[config.mk]
export PLATFORM = ihp-sg13g2
export DESIGN_NAME = ahb_req_master
export DESIGN_NICKNAME = d
export VERILOG_FILES = /design/src/rtl/ahb_req_master.sv
export SDC_FILE = /design/constraint.sdc
export NUM_CORES = 1
export LEC_CHECK = 0
export BUFFER_PORTS_ARGS = -buffer_cell sg13g2_buf_2
export CORE_ASPECT_RATIO = 0.9
export CORE_MARGIN = 25
export CORE_UTILIZATION = 50
export CTS_BUF_LIST = sg13g2_buf_8
export CTS_CLUSTER_DIAMETER = 50
export CTS_CLUSTER_SIZE = 5
export DETAILED_ROUTE_END_ITERATION = 12
export PLACE_DENSITY = 0.76
export SYNTH_ARGS = -nofsm -noshare
export SYNTH_HDL_FRONTEND = slang
export SYNTH_SLANG_ARGS = --single-unit
[constraint.sdc]
create_clock -name clk -period 3.81 [get_ports clk]
set_clock_uncertainty 0.05 [all_clocks]
set_input_delay 0.1905 -clock clk [delete_from_list [all_inputs] [get_ports clk]]
set_output_delay 0.1905 -clock clk [all_outputs]
set_load 0.005 [all_outputs]
[src/rtl/ahb_req_master.sv]
// AHB-Lite master that runs one queued request as SINGLE/INCR transfers with
// pipelined address/data phases and returns read data plus sticky error status.
module ahb_req_master #(
  parameter int MAX_BEATS = 8,
  parameter int DATA_W    = 32
) (
  input  logic              clk,
  input  logic              rst_n,
  input  logic              req_valid,
  output logic              req_ready,
  input  logic              req_write,
  input  logic [29:0]       req_addr,
  input  logic [3:0]        req_byte_sel,
  input  logic [3:0]        req_len,
  input  logic [255:0]      req_wdata,
  output logic              rsp_valid,
  input  logic              rsp_ready,
  output logic [255:0]      rsp_rdata,
  output logic              rsp_err,
  output logic [31:0]       haddr,
  output logic [1:0]        htrans,
  output logic              hwrite,
  output logic [2:0]        hsize,
  output logic [2:0]        hburst,
  output logic [3:0]        hwstrb,
  output logic [DATA_W-1:0] hwdata,
  input  logic [DATA_W-1:0] hrdata,
  input  logic              hready,
  input  logic              hresp
);

  typedef enum logic [1:0] {
    S_IDLE = 2'd0,
    S_XFER = 2'd1,
    S_RESP = 2'd2
  } state_t;

  localparam logic [1:0] HT_IDLE   = 2'b00;
  localparam logic [1:0] HT_NONSEQ = 2'b10;
  localparam logic [1:0] HT_SEQ    = 2'b11;

  state_t         state_r;
  logic [31:0]    base_r;
  logic [255:0]   wdata_r;
  logic [3:0]     beats_r;
  logic [3:0]     addr_idx_r;   // number of address phases driven so far
  logic [2:0]     data_idx_r;
  logic           data_act_r;

  logic [3:0]     beats_s;
  logic [31:0]    nxt_addr_s;
  logic [2:0]     addr_beat_s;
  logic           last_issued_s;
  logic [1:0]     nxt_trans_s;

  assign hsize         = 3'b010;
  assign nxt_addr_s    = base_r + {26'd0, addr_idx_r, 2'b00};
  assign addr_beat_s   = addr_idx_r[2:0] - 3'd1;
  assign last_issued_s = (addr_idx_r >= beats_r);

  // Clamp the requested length into 1..MAX_BEATS.
  always_comb begin
    if (req_len == 4'd0) begin
      beats_s = 4'd1;
    end else if (req_len > 4'(MAX_BEATS)) begin
      beats_s = 4'(MAX_BEATS);
    end else begin
      beats_s = req_len;
    end
  end

  // A beat landing on a 1KB boundary restarts the burst with NONSEQ.
  always_comb begin
    if (nxt_addr_s[9:0] == 10'd0) begin
      nxt_trans_s = HT_NONSEQ;
    end else begin
      nxt_trans_s = HT_SEQ;
    end
  end

  // Request/transfer/response sequencer with registered bus and response outputs.
  always_ff @(posedge clk or negedge rst_n) begin
    if (!rst_n) begin
      state_r    <= S_IDLE;
      req_ready  <= 1'b1;
      rsp_valid  <= 1'b0;
      rsp_rdata  <= 256'd0;
      rsp_err    <= 1'b0;
      haddr      <= 32'd0;
      htrans     <= HT_IDLE;
      hwrite     <= 1'b0;
      hburst     <= 3'b000;
      hwstrb     <= 4'd0;
      hwdata     <= '0;
      base_r     <= 32'd0;
      wdata_r    <= 256'd0;
      beats_r    <= 4'd0;
      addr_idx_r <= 4'd0;
      data_idx_r <= 3'd0;
      data_act_r <= 1'b0;
    end else begin
      case (state_r)
        S_IDLE: begin
          if (req_valid) begin
            req_ready  <= 1'b0;
            base_r     <= {req_addr, 2'b00};
            wdata_r    <= req_wdata;
            beats_r    <= beats_s;
            addr_idx_r <= 4'd1;
            data_act_r <= 1'b0;
            rsp_rdata  <= 256'd0;
            rsp_err    <= 1'b0;
            haddr      <= {req_addr, 2'b00};
            htrans     <= HT_NONSEQ;
            hwrite     <= req_write;
            hburst     <= (beats_s == 4'd1) ? 3'b000 : 3'b001;
            hwstrb     <= req_byte_sel;
            state_r    <= S_XFER;
          end
        end
        S_XFER: begin
          if (data_act_r && hresp) begin
            // Two-cycle ERROR: cancel the pending address now, finish on the second cycle.
            rsp_err <= 1'b1;
            htrans  <= HT_IDLE;
            if (hready) begin
              data_act_r <= 1'b0;
              rsp_valid  <= 1'b1;
              state_r    <= S_RESP;
            end
          end else if (hready) begin
            if (data_act_r && !hwrite) begin
              rsp_rdata[DATA_W*data_idx_r +: DATA_W] <= hrdata;
            end
            if (htrans != HT_IDLE) begin
              data_act_r <= 1'b1;
              data_idx_r <= addr_beat_s;
              hwdata     <= hwrite ? wdata_r[DATA_W*addr_beat_s +: DATA_W] : '0;
              if (!last_issued_s) begin
                haddr      <= nxt_addr_s;
                htrans     <= nxt_trans_s;
                addr_idx_r <= addr_idx_r + 4'd1;
              end else begin
                htrans <= HT_IDLE;
              end
            end else begin
              data_act_r <= 1'b0;
              rsp_valid  <= 1'b1;
              state_r    <= S_RESP;
            end
          end
        end
        S_RESP: begin
          if (rsp_ready) begin
            rsp_valid <= 1'b0;
            req_ready <= 1'b1;
            state_r   <= S_IDLE;
          end
        end
        default: begin
          state_r   <= S_IDLE;
          req_ready <= 1'b1;
          rsp_valid <= 1'b0;
          htrans    <= HT_IDLE;
        end
      endcase
    end
  end

endmodule

Word-level counts from Yosys, hierarchy flattened
Cells that the tools add are included.

storage, ports and cells
  memory bits (read-only) = 0
  output and inout port bits = 336
  RAM bits = 0
  latch bits = 0
  memories kept = 0
  register bits after elaboration = 633

cells by class
  $lt $le $gt $ge = 2
  multipliers = 0
  bitwise gates (word level) = 4
  mux-type cells = 52
  div/mod/pow operators = 0
  $add $sub $neg = 4
  reductions and logical operators = 18
  equality and inequality tests = 14
  shift operators = 3

operators with widths
  kind                         count
  $mux W256                    4
  $pmux W256 S2                1
  $bwmux W256                  1
  $shift A32 B34 Y256 const A  1
  $shiftx A256 B9 Y32          1
  $shiftx A32 B34 Y256         1
  $mux W32                     6
  $pmux W32 S2                 1
  $neg A8 Y34                  1
  $add A32 B6 Y32              1
  $mux W4                      7
  $mux W2                      11
  $ne A2 B2 Y1 const B         8
  $reduce_and A4 Y1            4
  $mux W1                      14
  $pmux W2 S3                  2
  $logic_not A10 Y1            1
  $ne A3 B3 Y1 const B         3
  $reduce_and A3 Y1            3
  $pmux W4 S2                  1
  $pmux W1 S3                  2
  $reduce_and A6 Y1            1
  $reduce_and A5 Y1            1
  $add A4 B1 Y4 const B        1
  other kinds (14)             20

Logic depth before layout (Yosys ltp)
Gate-level depths: netlist of the first run.

  depth after elaboration = 8
  depth in mapped cells = 11

Least setup slack after synthesis of the first run
Ideal clock, no wire load.

  path type = register to register
  start = register base_r[10]
  end = register haddr[29]
  slack = 2.424 ns
  arrival time = 1.198 ns
  path buffers = 4
  required time = 3.622 ns
  stages on the path, launching flop included = 11
  cells stage by stage = dfrbpq_1 buf_8 nand4_1 buf_4 nor4_2 buf_4 and2_1 buf_8 nand3_1 xor2_1 a221oi_1

between the ends
  word-level cells in the longest chain between the ends = 6

RTL lines
  what                    line  RTL
  start, declared         43    logic [31:0] base_r;
  start signal, assigned  106   base_r <= {req_addr, 2'b00};
  $add A32 B6 Y32         57    assign nxt_addr_s = base_r + {26'd0, addr_idx_r, 2'b00};
  $mux W32                139   if (!last_issued_s) begin
  $mux W32                135   if (htrans != HT_IDLE) begin
  $mux W32                131   end else if (hready) begin
  $mux W32                122   if (data_act_r && hresp) begin
  $pmux W32 S2            102   case (state_r)
  end signal, assigned    113   haddr <= {req_addr, 2'b00};
  end signal, assigned    140   haddr <= nxt_addr_s;
  end, declared           20    output logic [31:0] haddr,

Every way passes these cells. The select of a mux whose other input is x is not followed.
A chain may end at the register's enable or synchronous reset.

Final worst setup path of the first run
  start = register addr_idx_r[1]
  end = register hwdata[9]

between the ends
  word-level cells in the longest chain between the ends = 3

RTL lines
  what                    line  RTL
  start, declared         46    logic [3:0] addr_idx_r;
  start signal, assigned  142   addr_idx_r <= addr_idx_r + 4'd1;
  $sub A3 B1 Y3           58    assign addr_beat_s = addr_idx_r[2:0] - 3'd1;
  $shiftx A256 B9 Y32     138   hwdata <= hwrite ? wdata_r[DATA_W*addr_beat_s +: DATA_W] : '0;
  $mux W32                138
  end signal, assigned    138
  end, declared           26    output logic [DATA_W-1:0] hwdata,

Every way passes these cells.

==> summary.txt, run 1 <==
Status
  • Outcome: finished with violations
  • Failing checks: fanout limit

CTS
  • Clk Latency, worst-skew pair: 450 ps
  • CTS tree: done
  • Clock tree buffer depth: 4
  • Clock sinks: 629
  • CTS root buf: buf_8
  • CTS Buf Count: 179
  • Worst-path clk slew: 30 ps
  • PostCTS Resize Cnt: 0
  • Htree depth: 5

Finish
  • Most common cell after layout, fill and taps aside: buf_2
  • Final instance area: 67000 um^2
  • Nets@finish: 4073
  • Area Growth Syn to Fin: 31.6%
  • Most frequent cells in the layout: buf_2 (665), dfrbpq_1 (629), nand2_1 (472)
  • Layout Cells excl Fill: 3754
  • Proportion of layout cells with a drive suffix above 1: 22.9%
  • Core Util, Final: 66.9%

Placement
  • Placed cell area: 57100 um^2
  • Port bufs: 661
  • Gpl congestion: 0.648
  • Cells after DPL: 3225
  • Pre-CTS WS: 1410 ps
  • DP HPWL: 111 mm

Routing
  • Routed Antenna Nets: 0
  • Metal2 WL: 78.4 mm
  • Drt pass-1 iters: 5
  • DR DRC count: 0
  • DRT Wirelength: 160 mm
  • Routed vias: 25600
  • Metal3 WL: 68.2 mm
  • Metal4 wire length: 12.4 mm
  • Via density: 6.82
  • Drt wl/cell: 42.5 um
  • Drt first-iter violations: 2352

Critical path
  • Crit Path Max Fanout: 8
  • Arrival @ worst endpoint: 2790 ps
  • Req. time, crit path: 4080 ps
  • Endpoint class of the critical path: flop
  • Crit path from: addr_idx_r[1]$_DFFE_PN0P_
  • Reg2Reg Setup Slack: 1290 ps
  • R2R Path Start: addr_idx_r[1]$_DFFE_PN0P_
  • Setup crit start kind: flop
  • CP Class: reg2reg
  • Worst R2R Path Depth: 9

Floorplan
  • Die width: 386 um
  • I/O pins: 669
  • Core area: 100000 um^2
  • Total die area: 136000 um^2
  • Die height: 353 um
  • Starting Density: 50.8%
  • # rows: 79
  • # Taps: 0

Logic synthesis
  • Post-Synthesis Cells: 2468
  • Mean post-synth cell area: 20.6 um^2
  • Post-synthesis register bit count: 629
  • Cell Area, Synth: 50900 um^2
  • Seq/Total Area, Yosys: 60.5%
  • Most common flop cell mapped by yosys: dfrbpq_1
  • Synthesis Warnings: 1
  • Synth unique cells: 36

GRT
  • Grt ovf: 0
  • Vias in the first global route: 25300
  • Total GRT Usage: 14.7%
  • Initial antenna violation count: 1
  • Largest net degree at the start of global routing: 17
  • Global-route wire length before repair: 223 mm

Job
  • Max-cap viol count: 0

Timing
  • RSZ-0062 raised after global routing: no
  • Max-fanout violation count: 1
  • Worst-margin pin slew: 703 ps
  • Peak Freq: 397 MHz
  • Period utilization: 66.2%
  • Min cycle time layout: 2520 ps
  • Post-Route Setup TNS: 0 ps
  • Setup-failing EPs final: 0
  • Max-slew headroom: 72.0%
  • Final Max Tran Viols: 0
  • Hold Fails Final Rpt: 0
  • Worst setup margin: 1290 ps

Power
  • Peak supply drop: 6.76 mV
  • Pwr dens: 380 nW/um^2
  • P_leak: 2.71 uW

Worst hold path
  • Hold Crit Class: in2async
-- cell families (layout without fill, tap and decap cells) --
logic type | after synthesis | in the layout | share of synthesized area, %
XOR/XNOR | 12 | 12 | 0.342
buffers and inverters | 336 | 1616 | 5.45
flip-flops | 629 | 629 | 60.5
multiplexers | 348 | 348 | 14.3
AO/OA/AOI/OAI | 445 | 445 | 8.40
other | 2 | 8 | 0.0285
AND/OR/NAND/NOR | 696 | 696 | 11.0
-- cells in the mapped netlist (9+ instances only) --
cell	count	share of area, %
mux4_1	48	3.6
buf_2	107	1.9
and2_1	32	0.57
nand2b_1	10	0.18
dfrbpq_1	629	61
inv_1	93	0.99
nand3b_1	16	0.40
a21o_1	9	0.22
buf_4	24	0.68
a22oi_1	82	1.7
nor3_1	17	0.30
a21oi_1	64	1.1
mux2_1	300	11
nand4_1	25	0.53
a221oi_1	10	0.29
nor2_1	35	0.50
o21ai_1	279	5.0
nand3_1	59	1.1
nand2_1	472	6.7
buf_1	104	1.5
-- worst paths after layout --
kind,end
min in group clk,rsp_rdata[248]$_DFFE_PN0P_
max reg2reg,hwdata[9]$_DFFE_PN0P_
min,wdata_r[239]$_DFFE_PN0P_
max in group asynchronous,wdata_r[9]$_DFFE_PN0P_
min reg2reg,rsp_rdata[248]$_DFFE_PN0P_
max,hwdata[9]$_DFFE_PN0P_
-- state kept, by name (all words and copies together) (netlist names) --
| register | flops |
|---|---|
| addr_idx_r | 4 |
| base_r | 30 |
| beats_r | 4 |
| data_act_r | 1 |
| data_idx_r | 3 |
| haddr | 30 |
| hburst | 1 |
| htrans | 2 |
| hwdata | 32 |
| hwrite | 1 |
| hwstrb | 4 |
| req_ready | 1 |
| rsp_err | 1 |
| rsp_rdata | 256 |
| rsp_valid | 1 |
| state_r | 2 |
| wdata_r | 256 |
-- stage by stage --
step / power (uW) / hold WS, ps
2_1_floorplan: 17000 / 220
3_3_place_gp: 18900 / 222
3_5_place_dp: 19200 / 226
4_1_cts: 24900 / 114
5_1_grt: 26300 / 106
6_report: 25500 / 164
-- timing repair --
action	CTS	global route
hold buffers	334	0
setup buffers	0	0
hold endpoints to repair	586	0
-- area by class of cell --
cell class | count | area [um^2]
Tie cell | 7 | 50.8
Sequential cell | 629 | 30800
Fill cell | 4192 | 33200
Inverter | 94 | 513
Clock inverter | 9 | 49.0
Antenna cell | 1 | 5.44
Multi-Input combinational cell | 1501 | 17300
Clock buffer | 185 | 4360
Timing Repair Buffer | 1328 | 13900
-- per-layer routing --
layer | global-route usage, % | vias up | share of wire [%]
Metal4 | 1.73 | 28 | 7.8
Metal1 | - | 11600 | -
Metal2 | 36.3 | 12600 | 49
Metal3 | 22.4 | 1400 | 43
Metal5 | 0.112 | - | 0.36
-- report_power, final --
part | switching [uW] | internal (uW) | total (uW)
logic | 3190 | 3120 | 6310
clock network | 2100 | 3570 | 5670
registers | 1230 | 12300 | 13500
total | 6510 | 19000 | 25500
-- worst max-delay path, cell delays in order (launching register included) --
cell and delay [ps]:
dfrbpq_1 180, buf_1 190, buf_1 290, buf_1 340, buf_1 370, buf_1 370
mux4_1 330, and2_1 110, a21oi_1 100, o21ai_1 70
(Power assumes the default switching activity.)
==> run 2, diff against run 1 <==
==> constraint.sdc (replaced) <==
create_clock -name clk -period 2.6 [get_ports clk]
set_clock_uncertainty 0.05 [all_clocks]
set_input_delay 0.13 -clock clk [delete_from_list [all_inputs] [get_ports clk]]
set_output_delay 0.13 -clock clk [all_outputs]
set_load 0.005 [all_outputs]
==> run 2 against run 1 <==
The run still ends with fanout limit unresolved. Clock-buffer cell count grew 8. Flip-flop and latch count is the same. Routed wire length grew 1.2%. First-iteration DRC count grew 3.8%. Final area grew 0.61%. Global-route usage grew 0.17 points. Sequential power grew 47%. Clock power grew 53%.
==> summary.txt, run 2 (synthesized netlist as in run 1, its figures left out) <==
Timing
  • Setup-failing EPs final: 0
  • Max-slew headroom: 73.7%
  • Post-Route Setup TNS: 0 ps
  • Period utilization: 82.3%
  • Hold Fails Final Rpt: 0
  • Worst-margin pin slew: 660 ps
  • Peak Freq: 467 MHz
  • Min cycle time layout: 2140 ps
  • RSZ-0062 raised after global routing: no
  • Final Max Tran Viols: 0
  • Max-fanout violation count: 1

Placement
  • Placed cell area: 57300 um^2
  • Port bufs: 661
  • DP HPWL: 111 mm
  • Gpl congestion: 0.648

Floorplan
  • Starting Density: 50.8%
  • Total die area: 136000 um^2
  • Die height: 353 um
  • I/O pins: 669
  • # rows: 79
  • Die width: 386 um
  • # Taps: 0
  • Core area: 100000 um^2

Critical path
  • Arrival @ worst endpoint: 2410 ps
  • Crit Path Max Fanout: 8
  • Crit path buf inv count: 4
  • Endpoint class of the critical path: flop
  • CP Class: reg2reg
  • R2R Path Start: addr_idx_r[1]$_DFFE_PN0P_
  • CP delay by family, top: buffers and inverters
  • CP max-delay cell: buf_1
  • Delay of the slowest critical-path stage: 340 ps
  • Req. time, crit path: 2860 ps
  • Crit path from: addr_idx_r[1]$_DFFE_PN0P_
  • Setup crit start kind: flop
  • Critical-path cell list: buf_2 -> buf_1 -> buf_1 -> buf_1 -> mux4_1 -> and2_1 -> a21oi_1 -> o21ai_1
  • Critical path's most frequent cell: buf_1

GRT
  • Initial antenna violation count: 3
  • Vias in the first global route: 25100
  • Grt ovf: 0
  • Largest net degree at the start of global routing: 17
  • Total GRT Usage: 14.9%
  • Global-route wire length before repair: 225 mm

Routing
  • DRT Wirelength: 162 mm
  • Metal3 WL: 68.7 mm
  • Routed vias: 26000
  • Routed Antenna Nets: 0
  • Drt pass-1 iters: 5
  • Drt wl/cell: 42.7 um
  • Metal4 wire length: 11.9 mm
  • Drt first-iter violations: 2442
  • Via density: 6.87
  • DR DRC count: 0
  • Metal2 WL: 80.7 mm

Status
  • Failing checks: fanout limit
  • Outcome: finished with violations

Finish
  • Most common cell after layout, fill and taps aside: buf_2
  • Regs by FF count: rsp_rdata (256), wdata_r (256), hwdata (32)
  • Storage cell area: 30800 um^2
  • Area Growth Syn to Fin: 32.3%
  • Fill cell count: 4118
  • Proportion of layout cells with a drive suffix above 1: 23.3%
  • Multi-input gate area: 17300 um^2
  • Core Util, Final: 67.3%
  • Most frequent cells in the layout: buf_2 (674), dfrbpq_1 (629), nand2_1 (472)
  • Final instance area: 67400 um^2
  • Nets@finish: 4092

Power
  • Peak supply drop: 26.2 mV
  • P_leak: 2.70 uW
  • Pwr dens: 560 nW/um^2

CTS
  • Clk Latency, worst-skew pair: 450 ps
  • Cts hold-fix bufs: 334
  • Clock sinks: 629
  • CTS root buf: buf_8
  • Worst-path clk slew: 30 ps
  • Htree depth: 5
  • PostCTS Resize Cnt: 0
  • CTS Buf Count: 182
  • CTS tree: done
  • Clock tree buffer depth: 4
  • Setup bufs post-CTS: 0

Worst hold path
  • Hold Crit Class: in2async

Job
  • Max-cap viol count: 0
[run 2: cell count changes in the layout (fill, tap and decap cells not counted)]
| cell | previous run | this run |
|---|---|---|
| antennanp | 1 | 3 |
| buf_1 | 329 | 333 |
| buf_2 | 665 | 674 |
| buf_4 | 0 | 1 |
| buf_8 | 185 | 195 |
| inv_1 | 102 | 103 |
| inv_2 | 1 | 5 |
[run 2: worst paths after layout]
check	cells past startpoint	end	slack, ps
setup reg to reg	8	hwdata[8]$_DFFE_PN0P_	460
max in group asynchronous	5	wdata_r[80]$_DFFE_PN0P_	1480
hold reg to reg	2	rsp_rdata[58]$_DFFE_PN0P_	230
hold / removal	2	hwdata[17]$_DFFE_PN0P_	150
min in group clk	3	wdata_r[136]$_DFFE_PN0P_	200
setup / recovery	8	hwdata[8]$_DFFE_PN0P_	460
[run 2: final cells by class]
| class | instances | area share, % |
|---|---|---|
| Sequential cell | 629 | 45.7 |
| Multi-Input combinational cell | 1501 | 25.7 |
| Timing Repair Buffer | 1344 | 20.8 |
| Clock buffer | 193 | 6.75 |
| Inverter | 94 | 0.762 |
| Clock inverter | 14 | 0.124 |
| Tie cell | 7 | 0.0754 |
| Antenna cell | 3 | 0.0242 |
[run 2: layer usage]
metal | part of all wire [%] | track usage (%) | vias to the layer above
Metal1 | - | - | 11700
Metal3 | 43 | 22.4 | 1430
Metal5 | 0.15 | 0.0350 | -
Metal4 | 7.4 | 1.54 | 24
Metal2 | 50 | 37.3 | 12900
[run 2: power by group]
group,switching (uW),total [uW],internal (uW)
combinational,4680,9290,4610
sequential,1830,19800,18000
clock,3210,8670,5460
[run 2: worst register-to-register path, stage delays in order (launching register included)]
cell and delay (ps):
dfrbpq_1 290, buf_2 210, buf_1 260, buf_1 250, buf_1 340, mux4_1 310, and2_1 110, a21oi_1 100
o21ai_1 100
[run 2: through the flow]
stage          hold slack [ps]  std cells  power [uW]  worst slack, ps
3_3_place_gp               220       3241       27800              628
5_1_grt                    118       3785       39000              336
4_1_cts                   98.1       3782       36900              553
3_5_place_dp               227       3241       28100              548
2_1_floorplan              176       2473       24800             1210
6_report                   152       3785       37800              460
==> run 3, diff against run 2 <==
==> constraint.sdc (replaced) <==
create_clock -name clk -period 2.25 [get_ports clk]
set_clock_uncertainty 0.05 [all_clocks]
set_input_delay 0.1125 -clock clk [delete_from_list [all_inputs] [get_ports clk]]
set_output_delay 0.1125 -clock clk [all_outputs]
set_load 0.005 [all_outputs]
==> run 3 against run 2 <==
Largest power group unchanged. Power increased by 15%. Clock-buffer cell count down 7. The flow still finishes with violations (fanout limit). Routed wire length shrank 0.50%. Critical path type unchanged. Fmax increased by 12%. Non-clock buffer count up 23. Combinational power grew 16%. Flip-flop and latch count unchanged. Highest routed layer unchanged.
==> summary.txt, run 3 (synthesized netlist as in run 1, its figures left out) <==
Status
  • Outcome: finished with violations
  • Failing checks: fanout limit

CTS
  • Setup bufs post-CTS: 0
  • CTS root buf: buf_8
  • Htree depth: 5
  • CTS Buf Count: 180
  • Clock sinks: 629
  • CTS tree: done
  • Worst-path clk slew: 30 ps
  • Clk Latency, worst-skew pair: 440 ps
  • Clock tree buffer depth: 4

Timing
  • Max-slew headroom: 77.7%
  • RSZ-0062 raised after global routing: no
  • Max-fanout violation count: 1
  • Post-Route Setup TNS: 0 ps
  • Min cycle time layout: 1910 ps
  • Peak Freq: 523 MHz
  • Final Max Tran Viols: 0
  • Period utilization: 84.9%
  • Setup-failing EPs final: 0
  • Hold Fails Final Rpt: 0
  • Worst-margin pin slew: 560 ps

Critical path
  • Setup crit start kind: flop
  • Critical path's most frequent cell: buf_1
  • Delay of the slowest critical-path stage: 240 ps
  • CP delay by family, top: buffers and inverters
  • Endpoint class of the critical path: flop
  • Critical-path cell list: nand2_1 -> o21ai_1 -> nand3b_1 -> buf_1 -> buf_1 -> buf_1 -> buf_1 -> nand2_1 -> o21ai_1
  • CP max-delay cell: buf_1
  • Crit path buf inv count: 4
  • Req. time, crit path: 2480 ps
  • Arrival @ worst endpoint: 2140 ps
  • CP Class: reg2reg
  • Crit Path Max Fanout: 8

GRT
  • Largest net degree at the start of global routing: 17
  • Total GRT Usage: 14.9%
  • Grt ovf: 0
  • Vias in the first global route: 25200
  • Initial antenna violation count: 2
  • Global-route wire length before repair: 225 mm

Finish
  • Core Util, Final: 67.4%
  • Regs by FF count: rsp_rdata (256), wdata_r (256), hwdata (32)
  • Nets@finish: 4113
  • Most frequent cells in the layout: buf_2 (694), dfrbpq_1 (629), nand2_1 (472)
  • Most common cell after layout, fill and taps aside: buf_2
  • Proportion of layout cells with a drive suffix above 1: 23.9%
  • Area Growth Syn to Fin: 32.6%

Floorplan
  • # rows: 79
  • Core area: 100000 um^2
  • I/O pins: 669
  • Total die area: 136000 um^2
  • Die height: 353 um
  • # Taps: 0
  • Die width: 386 um
  • Starting Density: 50.8%

Routing
  • Drt pass-1 iters: 5
  • Routed Antenna Nets: 0
  • Metal2 WL: 80.6 mm
  • DRT Wirelength: 161 mm
  • Routed vias: 25800
  • Via density: 6.81
  • Drt wl/cell: 42.3 um
  • Drt first-iter violations: 2093
  • Metal4 wire length: 11.4 mm
  • DR DRC count: 0
  • Metal3 WL: 68.1 mm

Placement
  • Port bufs: 661
  • Gpl congestion: 0.657
  • DP HPWL: 111 mm

Power
  • P_leak: 2.70 uW
  • Switching power total: 11100 uW
  • Tot Pwr: 43300 uW
  • Seq pwr share: 52.7%
  • Pwr dens: 642 nW/um^2
  • Clock power share: 22.3%
  • Peak supply drop: 14.8 mV
  • Net switching fraction of the power: 25.5%
  • Internal power: 32300 uW
  • Combinational power share: 25.0%

Worst hold path
  • Hold Crit Class: in2reg

Job
  • Max-cap viol count: 0
[run 3: final timing paths]
path | to | cells after the start | from | slack [ps]
worst max-delay path | hwdata[13]$_DFFE_PN0P_ | 9 | data_act_r$_DFFE_PN0P_ | 340
worst min-delay path | wdata_r[243]$_DFFE_PN0P_ | 3 | req_wdata[243] | 180
worst max register to register | hwdata[13]$_DFFE_PN0P_ | 9 | data_act_r$_DFFE_PN0P_ | 340
worst min register to register | rsp_rdata[57]$_DFFE_PN0P_ | 2 | rsp_rdata[57]$_DFFE_PN0P_ | 230
max in group asynchronous | wdata_r[76]$_DFFE_PN0P_ | 6 | rst_n | 820
min in group asynchronous | haddr[23]$_DFFE_PN0P_ | 2 | rst_n | 360
[run 3: what timing repair did]
| action | 4_1_cts | 5_1_grt |
|---|---|---|
| gates resized for setup | 0 | 0 |
| hold endpoints to repair | 591 | 0 |
| hold buffers | 335 | 0 |
[run 3: area by class of cell]
type                            count  area (um^2)
Tie cell                            7         50.8
Sequential cell                   629        30800
Clock inverter                     10         67.1
Fill cell                        4135        32700
Timing Repair Buffer             1367        14300
Clock buffer                      186         4390
Multi-Input combinational cell   1501        17300
Antenna cell                        2         10.9
Inverter                           94          513
[run 3: power groups by stage]
stage	combinational (uW)	clock, uW	sequential [uW]
global route	11600	10100	23100
global placement	9610	0	22600
detailed placement	9910	0	22700
CTS	10400	9460	22600
floorplan	6850	0	21900
finish	10800	9670	22800
[run 3: worst min-delay path, delay by kind of cell]
| family | cells | cell delay (ps) |
|---|---|---|
| buf+inv | 2 | 410 |
| mux | 1 | 80 |
[run 3: metrics by stage]
| step | worst slack, ps | std cells | area [um^2] | hold WS (ps) |
|---|---|---|---|---|
| 3_5_place_dp | 381 | 3263 | 57600 | 225 |
| 6_report | 339 | 3796 | 67500 | 184 |
| 3_3_place_gp | 417 | 3263 | 57600 | 221 |
| 4_1_cts | 357 | 3794 | 67500 | 125 |
| 5_1_grt | 193 | 3796 | 67500 | 125 |
| 2_1_floorplan | 864 | 2473 | 51000 | 158 |
[run 3: per-layer routing]
metal | up-vias | part of all wire [%] | track usage, %
Metal1 | 11700 | - | -
Metal5 | - | 0.43 | 0.172
Metal4 | 34 | 7.1 | 1.54
Metal3 | 1350 | 42 | 22.3
Metal2 | 12700 | 50 | 37.1
